<file path="config.mk">
export PLATFORM = ihp-sg13g2
export DESIGN_NAME = serial_receiver_cfg
export DESIGN_NICKNAME = d
export VERILOG_FILES = /design/src/rtl/serial_receiver_cfg_pkg.sv /design/src/rtl/serial_bit_timer.sv /design/src/rtl/serial_receiver_cfg.sv
export SDC_FILE = /design/constraint.sdc
export NUM_CORES = 1
export LEC_CHECK = 0
export BUFFER_PORTS_ARGS = -buffer_cell sg13g2_buf_2
export CAP_MARGIN = 30
export CORE_MARGIN = 20
export CORE_UTILIZATION = 40
export DETAILED_ROUTE_END_ITERATION = 8
export GPL_TIMING_DRIVEN = 1
export HOLD_SLACK_MARGIN = 0.1
export PLACE_DENSITY_LB_ADDON = 0.05
export SYNTH_ARGS = -nofsm -noshare
export SYNTH_HDL_FRONTEND = slang
export SYNTH_SLANG_ARGS = --single-unit
</file>
<file path="constraint.sdc">
create_clock -name clock -period 2.3 [get_ports clock]
set_clock_uncertainty 0.05 [all_clocks]
set_input_delay 0.46 -clock clock [delete_from_list [all_inputs] [get_ports clock]]
set_output_delay 0.46 -clock clock [all_outputs]
set_load 0.05 [all_outputs]
</file>
<file path="src/rtl/serial_receiver_cfg_pkg.sv">
// Shared serial-line definitions: receiver/transmitter state encodings and parity modes.
package serial_receiver_cfg_pkg;

  typedef enum logic [2:0] {
    IDLE  = 3'd0,
    START = 3'd1,
    DATA  = 3'd2,
    PAR   = 3'd3,
    STOP  = 3'd4,
    DONE  = 3'd5
  } serial_state_e;

  localparam int PAR_NONE = 0;
  localparam int PAR_EVEN = 1;
  localparam int PAR_ODD  = 2;

  // data_xor is the XOR of all data bits; odd mode expects a total of ones that is odd
  function automatic logic parity_bad(input logic data_xor, input logic pbit, input int mode);
    return (data_xor ^ pbit) != (mode == PAR_ODD);
  endfunction

endpackage

</file>
<file path="src/rtl/serial_bit_timer.sv">
// Down-counting bit-period timer: load a count, get a one-cycle pulse when it reaches zero.
module serial_bit_timer #(
  parameter int W = 4
) (
  input  logic         clock,
  input  logic         reset_,
  input  logic         load,
  input  logic [W-1:0] load_val,
  output logic         expire
);

  logic [W-1:0] cnt;
  logic         armed;

  always_ff @(posedge clock) begin
    if (!reset_) begin
      cnt   <= '0;
      armed <= 1'b0;
    end else if (load) begin
      cnt   <= load_val;
      armed <= 1'b1;
    end else begin
      if (cnt != '0) cnt <= cnt - 1'b1;
      if (expire)    armed <= 1'b0;
    end
  end

  // armed keeps the pulse single-shot while the count rests at zero
  assign expire = armed && (cnt == '0);

endmodule

</file>
<file path="src/rtl/serial_receiver_cfg.sv">
// UART-style receiver: oversampled start/data/parity/stop recovery with a dav_/rfd consumer handshake.
module serial_receiver_cfg
  import serial_receiver_cfg_pkg::*;
#(
  parameter int DATA_BITS  = 8,
  parameter int BIT_CYCLES = 16,
  parameter int PARITY     = 0,
  parameter int STOP_BITS  = 1
) (
  input  logic                 clock,
  input  logic                 reset_,
  input  logic                 rxd,
  input  logic                 rfd,
  output logic                 dav_,
  output logic [DATA_BITS-1:0] data,
  output logic                 perr,
  output logic                 ferr,
  output logic                 ovr
);

  localparam int TW = $clog2(BIT_CYCLES);
  localparam int CW = $clog2(DATA_BITS + 1);
  localparam logic [TW-1:0] HALF_LD = TW'(BIT_CYCLES / 2 - 1);
  localparam logic [TW-1:0] FULL_LD = TW'(BIT_CYCLES - 1);

  serial_state_e        state, state_n;
  logic                 rx_meta, rxs;
  logic                 tmr_load, expire;
  logic [TW-1:0]        tmr_val;
  logic [CW-1:0]        bit_cnt, cnt_ld_val;
  logic                 cnt_ld, cnt_dec;
  logic                 frame_go, shift_en, par_smp, stop_smp, frame_done;
  logic [DATA_BITS-1:0] shift;
  logic                 perr_n, ferr_n;
  logic                 consume;

  always_ff @(posedge clock) begin
    if (!reset_) begin
      rx_meta <= 1'b1;
      rxs     <= 1'b1;
    end else begin
      rx_meta <= rxd;
      rxs     <= rx_meta;
    end
  end

  serial_bit_timer #(.W(TW)) u_timer (
    .clock    (clock),
    .reset_   (reset_),
    .load     (tmr_load),
    .load_val (tmr_val),
    .expire   (expire)
  );

  always_ff @(posedge clock) begin
    if (!reset_) state <= IDLE;
    else         state <= state_n;
  end

  always_comb begin
    state_n    = state;
    tmr_load   = 1'b0;
    tmr_val    = FULL_LD;
    cnt_ld     = 1'b0;
    cnt_ld_val = CW'(STOP_BITS);
    cnt_dec    = 1'b0;
    frame_go   = 1'b0;
    shift_en   = 1'b0;
    par_smp    = 1'b0;
    stop_smp   = 1'b0;
    frame_done = 1'b0;
    case (state)
      IDLE: begin
        if (!rxs) begin
          tmr_load = 1'b1;
          tmr_val  = HALF_LD;
          state_n  = START;
        end
      end
      START: begin
        // mid start bit: a line already back high was only a glitch
        if (expire) begin
          if (rxs) begin
            state_n = IDLE;
          end else begin
            tmr_load   = 1'b1;
            cnt_ld     = 1'b1;
            cnt_ld_val = CW'(DATA_BITS);
            frame_go   = 1'b1;
            state_n    = DATA;
          end
        end
      end
      DATA: begin
        if (expire) begin
          shift_en = 1'b1;
          cnt_dec  = 1'b1;
          tmr_load = 1'b1;
          if (bit_cnt == CW'(1)) begin
            if (PARITY != PAR_NONE) begin
              state_n = PAR;
            end else begin
              cnt_ld  = 1'b1;
              state_n = STOP;
            end
          end
        end
      end
      PAR: begin
        if (expire) begin
          par_smp  = 1'b1;
          tmr_load = 1'b1;
          cnt_ld   = 1'b1;
          state_n  = STOP;
        end
      end
      STOP: begin
        if (expire) begin
          stop_smp = 1'b1;
          cnt_dec  = 1'b1;
          if (bit_cnt == CW'(1)) state_n  = DONE;
          else                   tmr_load = 1'b1;
        end
      end
      DONE: begin
        frame_done = 1'b1;
        state_n    = IDLE;
      end
      default: state_n = IDLE;
    endcase
  end

  always_ff @(posedge clock) begin
    if (!reset_) begin
      shift   <= '0;
      bit_cnt <= '0;
      perr_n  <= 1'b0;
      ferr_n  <= 1'b0;
    end else begin
      if (cnt_ld)                     bit_cnt <= cnt_ld_val;
      else if (cnt_dec && bit_cnt != '0) bit_cnt <= bit_cnt - 1'b1;
      if (shift_en) shift <= {rxs, shift[DATA_BITS-1:1]};
      if (frame_go) begin
        perr_n <= 1'b0;
        ferr_n <= 1'b0;
      end
      if (par_smp)           perr_n <= parity_bad(^shift, rxs, PARITY);
      if (stop_smp && !rxs)  ferr_n <= 1'b1;
    end
  end

  assign consume = rfd && !dav_;

  // a consuming rfd in the DONE cycle frees the slot for the frame just finished
  always_ff @(posedge clock) begin
    if (!reset_) begin
      dav_ <= 1'b1;
      data <= '0;
      perr <= 1'b0;
      ferr <= 1'b0;
      ovr  <= 1'b0;
    end else if (frame_done) begin
      if (dav_ || rfd) begin
        data <= shift;
        perr <= perr_n;
        ferr <= ferr_n;
        dav_ <= 1'b0;
      end else begin
        ovr <= 1'b1;
      end
      if (consume) ovr <= 1'b0;
    end else if (consume) begin
      dav_ <= 1'b1;
      perr <= 1'b0;
      ferr <= 1'b0;
      ovr  <= 1'b0;
    end
  end

endmodule

</file>
# --- After elaboration in Yosys (flattened, before gate mapping) ---
# Index checks and enable logic that the tools add are counted.
totals:
  register_bits: 36
  input_bits: 4
  out_inout_bits: 12
  elab_cells: 105
op_classes:
  n_addsub: 2
  eq_ne: 15
  muxes: 49
  n_bitwise: 1
  n_reduce_logical: 24
ops:
  columns: ["op", "count"]
  rows:
  - ["$mux W4", 9]
  - ["$mux W1", 29]
  - ["$mux W3", 7]
  - ["$ne A2 B2 Y1 const B", 8]
  - ["$pmux W3 S5", 1]
  - ["$reduce_bool A2 Y1", 6]
  - ["$reduce_bool A4 Y1", 2]
  - ["$reduce_xor A8 Y1", 1]
  - ["$sub A4 B1 Y4 const B", 2]
  - ["$reduce_and A7 Y1", 1]
  - ["$eq A3 B2 Y1 const B", 2]
  - ["$eq A3 B3 Y1 const B", 2]
  - ["$reduce_and A2 Y1", 3]
  - ["$eq A4 B1 Y1 const B", 1]
  - ["$logic_and A1 B1 Y1", 4]
  - ["$logic_not A4 Y1", 1]
  - ["$pmux W1 S4", 1]
  - ["$reduce_or A2 Y1", 2]
  - ["$eq A3 B1 Y1 const B", 1]
  - ["$logic_not A3 Y1", 1]
  - ["$pmux W1 S3", 1]
  - ["$logic_not A1 Y1", 2]
  - ["$mux W2", 1]
  - ["$ne A2 B1 Y1 const B", 1]
  - ["other kinds (2)", 2]

# --- Longest topological paths before layout ---
# Gate-level depths: netlist of run 1.
logic_depth:
  depth_word: 7
  ltp_mapped: 6

# --- By module ---
# A second synthesis of run 1 with hierarchy kept.
unflattened:
  cells_unflattened: 202
  area_unflattened_um2: 3438.1
by_module_without_submodules:
  columns: ["module", "n_inst", "cells_each", "area_each_um2", "seq_area_each_um2"]
  rows:
  - ["serial_receiver_cfg", 1, 173, 2964.7, 1518.7]
  - ["serial_bit_timer", 1, 29, 473.5, 244.9]

# --- Least setup slack after synthesis of run 1 ---
# No wires, ideal clock.
synth_path:
  path_type: "register -> register"
  startpoint: "reg u_timer.cnt[0]"
  endpoint: "reg bit_cnt[2]"
  arrival_ns: 1.103
  slack_ns: 1.027
  path_stages_with_launch: 6
  n_path_buf: 0
  synth_period_minus_slack_ns: 1.273
  path_cell_list: "dfrbpq_1 > nor4_2 > nand4_1 > nor3_2 > mux2_1 > nor2b_1"
synth_via:
  elab_chain_len: 6
  word_cells_on_any_way: 12
  classes_between: "mux (8); reduce/logical (4)"
synth_rtl:
  columns: ["element", "line_no", "rtl"]
  rows:
  - ["start, declared", "serial_bit_timer.sv:12", "logic [W-1:0] cnt;"]
  - ["start signal, assigned", "serial_bit_timer.sv:20", "cnt <= load_val;"]
  - ["start signal, assigned", "serial_bit_timer.sv:23", "if (cnt != '0) cnt <= cnt - 1'b1;"]
  - ["$logic_not A4 Y1 (*)", "serial_bit_timer.sv:29", "assign expire = armed && (cnt == '0);"]
  - ["$logic_and A1 B1 Y1 (*)", "serial_bit_timer.sv:29", null]
  - ["$mux W1", "serial_receiver_cfg.sv:95, serial_receiver_cfg.sv:110, serial_receiver_cfg.sv:118", null]
  - ["$mux W1", null, null]
  - ["$logic_and A1 B1 Y1", "serial_receiver_cfg.sv:141", "else if (cnt_dec && bit_cnt != '0) bit_cnt <= bit_cnt - 1'b1;"]
  - ["$reduce_bool A2 Y1 (no source line)", null, null]
  - ["end signal, assigned", "serial_receiver_cfg.sv:140", "if (cnt_ld) bit_cnt <= cnt_ld_val;"]
  - ["end signal, assigned", "serial_receiver_cfg.sv:141", null]
  - ["end, declared", "serial_receiver_cfg.sv:30", "logic [CW-1:0] bit_cnt, cnt_ld_val;"]
# Every way passes the cells marked *; elsewhere a longest branch is shown, timed or not.
# A chain may end at the register's enable or synchronous reset.

# --- Final worst setup path of run 1 ---
# Same ends and word-level chain as after synthesis.

==> impl_results.md, run 1 <==
* Setup crit end kind: flop
* Initial Utilization at 42.3%
* Ratio of cells with drive above 1 in the final layout at between 10% and 20%
* Root Buffer: buf_4
* Peak supply drop at around 2700 uV
* Clk pwr share at 24.4%
* Comb power frac at around 4.5%
* Worst-case clock buffer depth at 2
* Metal2 Use GR at ~13%
* Largest family of logic cells by synthesized area: simple AND/OR/NAND/NOR gates
* Hold slack at 0.220 ns
* Fmax at just under 700 MHz
* Period utilization at between 60% and 70%
* Vias at 1476
* DR WL/cell at between 20 and 25 um
* Yosys warnings at 1
* Share of total power in sequential cells at between 70 and 80%
* Seq cells post-synth at 36
* Final Hold Vio Count at 0
* Setup Fix Bufs, Post-CTS at 0
* R2r setup slk at about 0.82 ns
* Htree depth at 3
* Final ANT Viol Nets at 0
* Io pins at 16
* Arrival time worst endpoint at 1.54 ns
* Reg2reg end: bit_cnt[2]$_SDFFE_PN0P_
* # fillers at 484
* Chip height at ~130 um
* WP data required at roughly 2.4 ns
* Die W at around 130 um
* Status: completed
* # DRC at 0
* Standby leakage power at about 260 nW
* Crit Path Max Fanout at 8
* Number of inserted diodes at 0
* Avg Inst Size Synth at approximately 17 sq um
* Most Used Layer, Global Route: Metal2
* Crit Path Category: reg -> reg
* Syn Std Cell Area at approximately 3400 sq um
* Die footprint at 17400 sq um
* CTS clock-pin slew for the worst setup and hold paths at roughly 0.04 ns
* # clock sinks at 36
* Metal4 GRT Util at less than 1%
* Setup tns final at 0 ns
* I/O Buffers at 15
* Post-synthesis compound-gate area fraction at a little over an eighth
* Pwr dens at approximately 300 nW/um^2
* Worst flop-to-flop path startpoint: u_timer.cnt[0]$_SDFFE_PN0P_
* Pin count of the biggest net entering global routing at 9
* CTS resizes at 0
* Inserted Clock Buffers at 9
* Worst slew pin tran at between 0.3 and 0.4 ns
* Simple-Gate Fraction of Synth Area at around 21%
* GR Util Metal3 at under 10%
* Post-synthesis cell type count at 32
* R2R depth at 5
* Final nets at approximately 260
* Final setup vio count at 0
* Max Cap Viol at 0
* Cell-internal power at 0.00102 W
* N_taps at 0
* Overflow after GRT at 0
* Seq/Total Area, Yosys at a little over half
* GRT Total Usage at under 10%
* First-pass GRT wire length at 9.24 mm
* Iteration-0 DRC count of the detailed router at between 100 and 150
* Worst Hold Path EP: rxs$_SDFF_PN1_
* XOR/XNOR Fraction of Synth Area at between 3 and 4%
* Main flop type after synthesis: dfrbpq_1
* Via/cell ratio at roughly 5.6
* CP Launch Type: flop
* Unrepaired setup endpoints after global routing: false
* CTS Hold Bufs at 0
* Max-slew violations at 0
* Post-Syn Instances at approximately 200
* Routability Congestion at roughly 0.5
* Worst hold path depth at 1
* Hold wc startpoint: rx_meta$_SDFF_PN1_
* Area growth syn-to-layout at 16.6%
* Final wirelength at roughly 5.7 mm
* DR pass1 iterations at 4
* Rows at 23
* Core area at roughly 8000 sq um
* HP Class: reg -> reg
* Multiplexer area fraction after synthesis at ~6.0%
* Tmin final at 1.48 ns
* Dpl hpwl at ~4.3 mm
* Net Sw Power at about 0.00019 W
* Initial antenna violation count at 0
* Vias in the first global route at 1558
* TritonCTS clock tree: built
* Switching Fraction at 15.6%
* Max-fanout violation count at 0
* Clock Latency Late Sink at 0.23 ns
* Max-slew headroom at a little under nine tenths
==> cell usage after synthesis (all sizes together), types with 2 or more instances <==
master	number	area, sq um
dfrbpq	36	1760
a21oi	22	200
o21ai	16	145
nand2	15	112
mux2	11	201
nor2	10	76.2
buf	9	68.9
nand2b	9	81.6
and2	8	72.6
nor2b	7	63.5
a22oi	6	65.1
inv	6	32.7
nand3	6	54.4
nand4	6	65.3
nor3	6	61.7
xnor2	6	87.1
a21o	4	50.8
nor4	2	32.7
or2	2	18.1
or4	2	32.7
xor2	2	29.0
==> per-stage QoR <==
| step | instance area, sq um | total power [W] | worst slack [ns] | cells | util (%) |
|---|---|---|---|---|---|
| floorplan | 3630 | 0.000909 | 1.03 | 231 | - |
| global placement | 3780 | 0.000918 | 0.896 | 249 | 47.5 |
| detailed placement | 3780 | 0.000920 | 0.827 | 249 | 47.5 |
| CTS | 3940 | 0.00121 | 0.832 | 262 | 49.4 |
| global route | 3940 | 0.00125 | 0.687 | 262 | 49.4 |
| finish | 3940 | 0.00121 | 0.820 | 262 | 49.4 |
==> sequential cells by signal, indices dropped and copies added, names as in the netlist <==
signal,count
perr,1
u_timer.armed,1
ovr,1
state,3
ferr,1
u_timer.cnt,4
bit_cnt,4
perr_n,1
ferr_n,1
rxs,1
data,8
rx_meta,1
dav_,1
shift,8
==> worst max-delay path: stages, from the launching register on <==
cell and delay [ns]:
dfrbpq_1 0.21, nor4_2 0.33, nand4_1 0.38, nor3_2 0.14
mux2_1 0.19, nor2b_1 0.07
==> how the worst max path moves through the flow <==
stage | start | end | slack, ns | cells after the start
2_1_floorplan | u_timer.cnt[0]$_SDFFE_PN0P_ | bit_cnt[2]$_SDFFE_PN0P_ | 1.03 | 5
3_3_place_gp | u_timer.cnt[0]$_SDFFE_PN0P_ | bit_cnt[2]$_SDFFE_PN0P_ | 0.90 | 5
3_5_place_dp | u_timer.cnt[0]$_SDFFE_PN0P_ | bit_cnt[2]$_SDFFE_PN0P_ | 0.83 | 5
4_1_cts | u_timer.cnt[0]$_SDFFE_PN0P_ | bit_cnt[2]$_SDFFE_PN0P_ | 0.83 | 5
5_1_grt | u_timer.cnt[2]$_SDFFE_PN0P_ | bit_cnt[2]$_SDFFE_PN0P_ | 0.69 | 5
6_report | u_timer.cnt[0]$_SDFFE_PN0P_ | bit_cnt[2]$_SDFFE_PN0P_ | 0.82 | 5
==> power by group through the flow <==
stage	clock network, W	logic, W	registers [W]
CTS	0.000305	0.0000537	0.000856
detailed placement	0	0.0000536	0.000866
floorplan	0	0.0000440	0.000865
global placement	0	0.0000525	0.000866
finish	0.000294	0.0000547	0.000857
global route	0.000328	0.0000622	0.000857
==> cell usage in the layout, fill, tap and decap left out, types with 2 or more instances in the layout <==
master    instances
xnor2_1           6
nand2_1          14
buf_2            15
buf_1            12
or4_2             2
or2_1             2
mux2_1           10
xor2_1            2
dfrbpq_1         36
nor3_1            5
nand4_1           6
tiehi            36
a22oi_1           6
nand2b_1          9
nand3_1           6
and2_1            8
a21o_1            4
a21oi_1          22
nor2b_1           7
buf_4             9
o21ai_1          16
inv_1            10
nor2_1            9
==> final cells by class <==
cell class	count	area, sq um	area share (%)
sequential	36	1760	44.8
multi-input combinational	144	1500	38.2
tie	36	261	6.64
timing repair buffer	27	223	5.67
clock buffer	9	131	3.32
inverter	6	32.7	0.830
clock inverter	4	21.8	0.553
==> logic make-up after synthesis <==
family                    after synthesis
muxes                                  11
DFF                                    36
other                                   1
AOI/OAI and AO/OA                      48
xor gates and xnor gates                8
and+or+nand+nor                        77
buffers and inverters                  15
==> per-layer routing <==
layer,share of wire [%],routed length (um)
Metal4,2.1,117
Metal5,0,0
Metal3,44,2510
Metal2,53,3030
Power figures use the tool's default switching activity.
==> run 2, diff against run 1 <==
clock period = 1.26 ns   (was 2.3 ns; I/O delays follow)
==> run 2 against run 1 <==
Compared with the run above: final area up 3.5%; first-iteration DRC count down 38%; sequential share of layout area down 1.4 points; maximum frequency up 24%; critical endpoint is now u_timer.cnt[3]$_SDFFE_PN0P_; worst setup slack worse by 0.76 ns.
==> impl_results.md, run 2 (synthesized netlist as in run 1, its figures left out) <==
* Most frequent cells in the layout: tiehi (36), dfrbpq_1 (33), a21oi_1 (22)
* Reg2reg end: u_timer.cnt[3]$_SDFFE_PN0P_
* Final wirelength at 5.79 mm (+2.4%)
* Peak supply drop at 2550 uV (-6.3%)
* Initial Utilization at 42.3% (unchanged)
* Number of inserted diodes at 0 (unchanged)
* Share of total power in sequential cells at 70.5% (-0.6 points)
* Crit-path cells: or4_2 -> buf_2 -> nor4_2 -> a22oi_1 -> o21ai_1 -> and3_1
* Period utilization at 94.9% (+31 points)
* Most common cell after layout, fill and taps aside: tiehi
* Iteration-0 DRC count of the detailed router at 74 (-38%)
* Pwr dens at 545 nW/um^2 (+78%)
* Worst-case clock buffer depth at 2 (unchanged)
* CP Launch Type: flop
* Comb power frac at 5.3% (+0.8 points)
* Inserted Clock Buffers at 9 (unchanged)
* Hold wc startpoint: rxd
* Pin count of the biggest net entering global routing at 9 (unchanged)
* Max-slew headroom at 91.8% (+5.4 points)
* Rows at 23 (unchanged)
* Worst path buffer plus inverter count at 1 (+1)
* Worst flop-to-flop path startpoint: u_timer.cnt[0]$_SDFFE_PN0P_
* Tmin final at 1.20 ns (-0.283 ns)
* Overflow after GRT at 0 (unchanged)
* Dpl hpwl at 4.35 mm (+0.66%)
* Switching Fraction at 15.7% (+0.14 points)
* Crit Path Category: reg -> reg
* Critical path's largest stage delay at 0.26 ns (-0.12 ns)
* Metal3 WL at 2.71 mm (+7.8%)
* Crit Path Max Fanout at 5 (-3)
* Max-slew violations at 0 (unchanged)
* Setup crit end kind: flop
* Vias in the first global route at 1592 (+2.2%)
* WP data required at 1.31 ns (-1.05 ns)
* Worst hold path depth at 2 (+1)
* HP Class: in -> reg
* DR pass1 iterations at 4 (unchanged)
* Initial antenna violation count at 0 (unchanged)
* Slowest CP cell: or4_2
* I/O Buffers at 15 (unchanged)
* Root Buffer: buf_4
* Net Sw Power at 0.000349 W (+86%)
* Routability Congestion at 0.487 (-1.2%)
* Fmax at 836 MHz (+24%)
* Die footprint at 17400 sq um (unchanged)
* Io pins at 16 (unchanged)
* GRT Total Usage at 4.84% (-0.058 points)
* First-pass GRT wire length at 9.52 mm (+3.0%)
* Worst setup startpoint: u_timer.cnt[0]$_SDFFE_PN0P_
* Via/cell ratio at 5.61 (-0.36%)
* Standby leakage power at 256 nW (-3.2%)
* Area growth syn-to-layout at 20.7%
* Worst slew pin tran at 0.206 ns (-0.137 ns)
* Chip height at 132 um (unchanged)
* # DRC at 0 (unchanged)
* Final nets at 276 (+4.5%)
* TritonCTS clock tree: built
* Clk pwr share at 24.2% (-0.2 points)
* Vias at 1538 (+4.2%)
* Fin cells at 274 (+4.6%)
* DR WL/cell at 21.1 um (-2.0%)
* Arrival time worst endpoint at 1.25 ns (-0.29 ns)
* Unrepaired setup endpoints after global routing: true
* Pwr Total at 0.00222 W (+84%)
* R2R depth at 6 (+1)
* Metal2 wire length at 3.04 mm (+0.50%)
* R2r setup slk at 0.06 ns (-0.76 ns)
* Worst path top cell family by delay: simple AND/OR/NAND/NOR gates
* Cell-internal power at 0.00187 W (+84%)
* Htree depth at 3 (unchanged)
* Max-fanout violation count at 0 (unchanged)
* CTS clock-pin slew for the worst setup and hold paths at 0.04 ns (about the same)
* Clock Latency Late Sink at 0.22 ns (about the same)
* Core area at 7970 sq um (unchanged)
* Final ANT Viol Nets at 0 (unchanged)
* Post-Place Cells at 261 (+4.8%)
* # clock sinks at 36 (unchanged)
* Final instance area at 4070 sq um (+3.5%)
* Metal4 routed WL at 43 um (-63%)
* Final setup vio count at 0 (unchanged)
* Post-DP Area at 3900 sq um (+3.1%)
* N_taps at 0 (unchanged)
* Max Cap Viol at 0 (unchanged)
* Status: completed
* Largest registers: data: 8 flops, shift: 8 flops
* Die W at 132 um (unchanged)
* Worst Hold Path EP: rx_meta$_SDFF_PN1_
* Ratio of cells with drive above 1 in the final layout at 15.7% (+3.9 points)
* Final Hold Vio Count at 0 (unchanged)
-- run 2: changes by cell type in the layout (fill, tap and decap cells not counted) --
cell | previous run | this run
dfrbpq_1 | 36 | 33
buf_2 | 15 | 21
nor3_1 | 5 | 4
nor4_2 | 1 | 2
dfrbpq_2 | 0 | 3
nor3_2 | 1 | 2
buf_8 | 0 | 1
nor4_1 | 1 | 0
buf_1 | 12 | 17
-- run 2: area by class of cell --
class,count,area [sq um]
flip-flops and latches,36,1770
multi-input cells,144,1520
clock buffers,9,131
inverters,6,32.7
tie cells,36,261
clock inverters,4,21.8
repair buffers,39,337
fillers,483,3900
-- run 2: through the flow --
stage	TNS, ns	util (%)	hold WS [ns]	setup slack [ns]
floorplan	-0.00707	-	0.203	-0.00707
global placement	0	48.9	0.211	0.0365
detailed placement	0	48.9	0.218	0.0203
CTS	0	50.9	0.139	0.00321
global route	-0.0195	51.1	0.132	-0.0180
finish	0	51.1	0.149	0.0636
-- run 2: timing repair --
action                                  4_1_cts  5_1_grt
hold buffers                                  0        0
setup buffers                                 0        0
resized for setup                             0        8
endpoints found under the setup margin        0       16
-- run 2: power by group through the flow --
stage | logic [W] | registers (W) | clock network, W
floorplan | 0.0000812 | 0.00158 | 0
global placement | 0.000108 | 0.00158 | 0
detailed placement | 0.000110 | 0.00158 | 0
CTS | 0.000110 | 0.00156 | 0.000560
global route | 0.000131 | 0.00157 | 0.000600
finish | 0.000117 | 0.00157 | 0.000538
-- run 2: worst max-delay path by stage --
stage | endpoint | slack [ns] | depth (start not counted)
6_report | u_timer.cnt[3]$_SDFFE_PN0P_ | 0.06 | 6
5_1_grt | u_timer.cnt[3]$_SDFFE_PN0P_ | -0.02 | 6
4_1_cts | u_timer.cnt[3]$_SDFFE_PN0P_ | 0.003 | 6
3_5_place_dp | u_timer.cnt[3]$_SDFFE_PN0P_ | 0.02 | 6
3_3_place_gp | shift[3]$_SDFFE_PN0P_ | 0.04 | 7
2_1_floorplan | bit_cnt[2]$_SDFFE_PN0P_ | -0.007 | 5
-- run 2: layer usage --
metal	part of all wire, %	GRT usage, %	vias to the layer above
Metal4	0.74	0	0
Metal2	52	11.7	697
Metal1	-	-	828
Metal3	47	8.08	13
Metal5	0	0	-
-- run 2: worst register-to-register path, stage by stage (launching register included) --
cell and delay, ns:
dfrbpq_2 0.20, or4_2 0.26, buf_2 0.11, nor4_2 0.12, a22oi_1 0.12, o21ai_1 0.10
and3_1 0.13
==> run 3, diff against run 2 <==
MAX_ROUTING_LAYER = Metal4   (was unset)
==> run 3 against run 2 <==
Compared with the run above: clock-buffer cell count is the same; largest power group unchanged; final area is the same; sequential share of layout area is the same; combinational power is essentially flat; critical path depth is the same; sequential cell count is the same; core utilization is the same; non-clock buffer count is the same.
==> impl_results.md, run 3 (synthesized netlist as in run 1, its figures left out) <==
* TritonCTS clock tree: built
* I/O Buffers at 15 (unchanged)
* HP Class: in -> reg
* Clock Latency Late Sink at 0.22 ns (about the same)
* Chip height at 132 um (unchanged)
* Htree depth at 3 (unchanged)
* # fillers at 483 (unchanged)
* Worst-case clock buffer depth at 2 (unchanged)
* Dpl hpwl at 4.35 mm (unchanged)
* Metal3 WL at 2.72 mm (+0.30%)
* Root Buffer: buf_4
* Via/cell ratio at 5.62 (+0.20%)
* Max Cap Viol at 0 (unchanged)
* Final Hold Vio Count at 0 (unchanged)
* Max-slew headroom at 92.1% (+0.26 points)
* N_taps at 0 (unchanged)
* Vias at 1541 (+0.20%)
* DR pass1 iterations at 4 (unchanged)
* # DRC at 0 (unchanged)
* Iteration-0 DRC count of the detailed router at 107 (+45%)
* Arrival time worst endpoint at 1.25 ns (about the same)
* Largest registers: data: 8 flops, shift: 8 flops
* Top sig layer: Metal4
* Max-fanout violation count at 0 (unchanged)
* GRT Total Usage at 6.75% (+1.9 points)
* Overflow after GRT at 0 (unchanged)
* Inserted Clock Buffers at 9 (unchanged)
* Core area at 7970 sq um (unchanged)
* CP Launch Type: flop
* # clock sinks at 36 (unchanged)
* Rows at 23 (unchanged)
* Post-DP Area at 3900 sq um (unchanged)
* Fmax at 837 MHz (about the same)
* Vias in the first global route at 1611 (+1.2%)
* Initial Utilization at 42.3% (unchanged)
* Final setup vio count at 0 (unchanged)
* Max-slew violations at 0 (unchanged)
* Die footprint at 17400 sq um (unchanged)
* CTS Hold Bufs at 0 (unchanged)
* Metal4 routed WL at 56 um (+30%)
* Most frequent cells in the layout: tiehi (36), dfrbpq_1 (33), a21oi_1 (22)
* Io pins at 16 (unchanged)
* Pwr dens at 545 nW/um^2 (about the same)
* Crit Path Category: reg -> reg
* Standby leakage power at 256 nW (unchanged)
* CTS clock-pin slew for the worst setup and hold paths at 0.04 ns (about the same)
* Die W at 132 um (unchanged)
* Pin count of the biggest net entering global routing at 9 (unchanged)
* Peak supply drop at 2550 uV (+0.12%)
* Routability Congestion at 0.599 (+23%)
* Period utilization at 94.9% (about the same)
* Final instance area at 4070 sq um (unchanged)
* Setup crit end kind: flop
* Hold slack at 0.151 ns (+0.00158 ns)
* Tmin final at 1.20 ns (-0.00107 ns)
* Crit Path Max Fanout at 5 (unchanged)
* Initial antenna violation count at 0 (unchanged)
* Final ANT Viol Nets at 0 (unchanged)
* Most common cell after layout, fill and taps aside: tiehi
* Worst slew pin tran at 0.199 ns (-0.00659 ns)
* WP data required at 1.31 ns (about the same)
* Ratio of cells with drive above 1 in the final layout at 15.7% (unchanged)
* DR WL/cell at 21.1 um (-0.22%)
* Status: completed
* Setup tns final at 0 ns (unchanged)
* Number of inserted diodes at 0 (unchanged)
* Unrepaired setup endpoints after global routing: true
* Final nets at 276 (unchanged)
* First-pass GRT wire length at 9.55 mm (+0.30%)
* Final wirelength at 5.78 mm (-0.22%)
* Metal2 wire length at 3.01 mm (-1.1%)
* Area growth syn-to-layout at 20.7% (unchanged)
-- run 3: cell counts in the layout (fill, tap and decap cells not counted) --
Identical to the previous run, type by type.
-- run 3: timing repair --
action,4_1_cts,5_1_grt
hold endpoints to repair,0,0
setup buffers,0,0
endpoints found under the setup margin,0,16
gates resized for setup,0,8
-- run 3: worst max-delay path, stage by stage, from the launching register on --
cell and delay (ns):
dfrbpq_2 0.20, or4_2 0.26, buf_2 0.11, nor4_2 0.12, a22oi_1 0.12, o21ai_1 0.10
and3_1 0.13
-- run 3: layout make-up --
cell class / count / area (sq um) / area share, %
Timing Repair Buffer: 39 / 337 / 8.29
Sequential cell: 36 / 1770 / 43.4
Tie cell: 36 / 261 / 6.41
Inverter: 6 / 32.7 / 0.802
Clock inverter: 4 / 21.8 / 0.535
Clock buffer: 9 / 131 / 3.21
Multi-Input combinational cell: 144 / 1520 / 37.3
-- run 3: layer usage --
metal	vias up	track usage [%]
Metal4	0	0
Metal1	832	-
Metal5	-	-
Metal3	16	8.10
Metal2	693	11.7
-- run 3: worst paths after layout --
| path | start | to | slack [ns] | cells past startpoint |
|---|---|---|---|---|
| min | rxd | rx_meta$_SDFF_PN1_ | 0.15 | 2 |
| max | u_timer.cnt[0]$_SDFFE_PN0P_ | u_timer.cnt[3]$_SDFFE_PN0P_ | 0.06 | 6 |
| max reg2reg | u_timer.cnt[0]$_SDFFE_PN0P_ | u_timer.cnt[3]$_SDFFE_PN0P_ | 0.06 | 6 |
| min reg2reg | rx_meta$_SDFF_PN1_ | rxs$_SDFF_PN1_ | 0.23 | 1 |
-- run 3: metrics by stage --
stage	power (W)	std cells	setup slack, ns	util [%]
after detailed placement	0.00169	261	0.0203	48.9
after floorplan	0.00166	231	-0.00707	-
after CTS	0.00223	274	0.00321	50.9
after global placement	0.00169	261	0.0365	48.9
final	0.00222	274	0.0647	51.1
after global routing	0.00230	274	-0.0180	51.1
-- run 3: report_power, final --
| part | switching, W | total, W | internal [W] |
|---|---|---|---|
| clock network | 0.000267 | 0.000538 | 0.000271 |
| registers | 0.0000109 | 0.00157 | 0.00155 |
| logic | 0.0000717 | 0.000117 | 0.0000456 |
| total | 0.000350 | 0.00222 | 0.00187 |
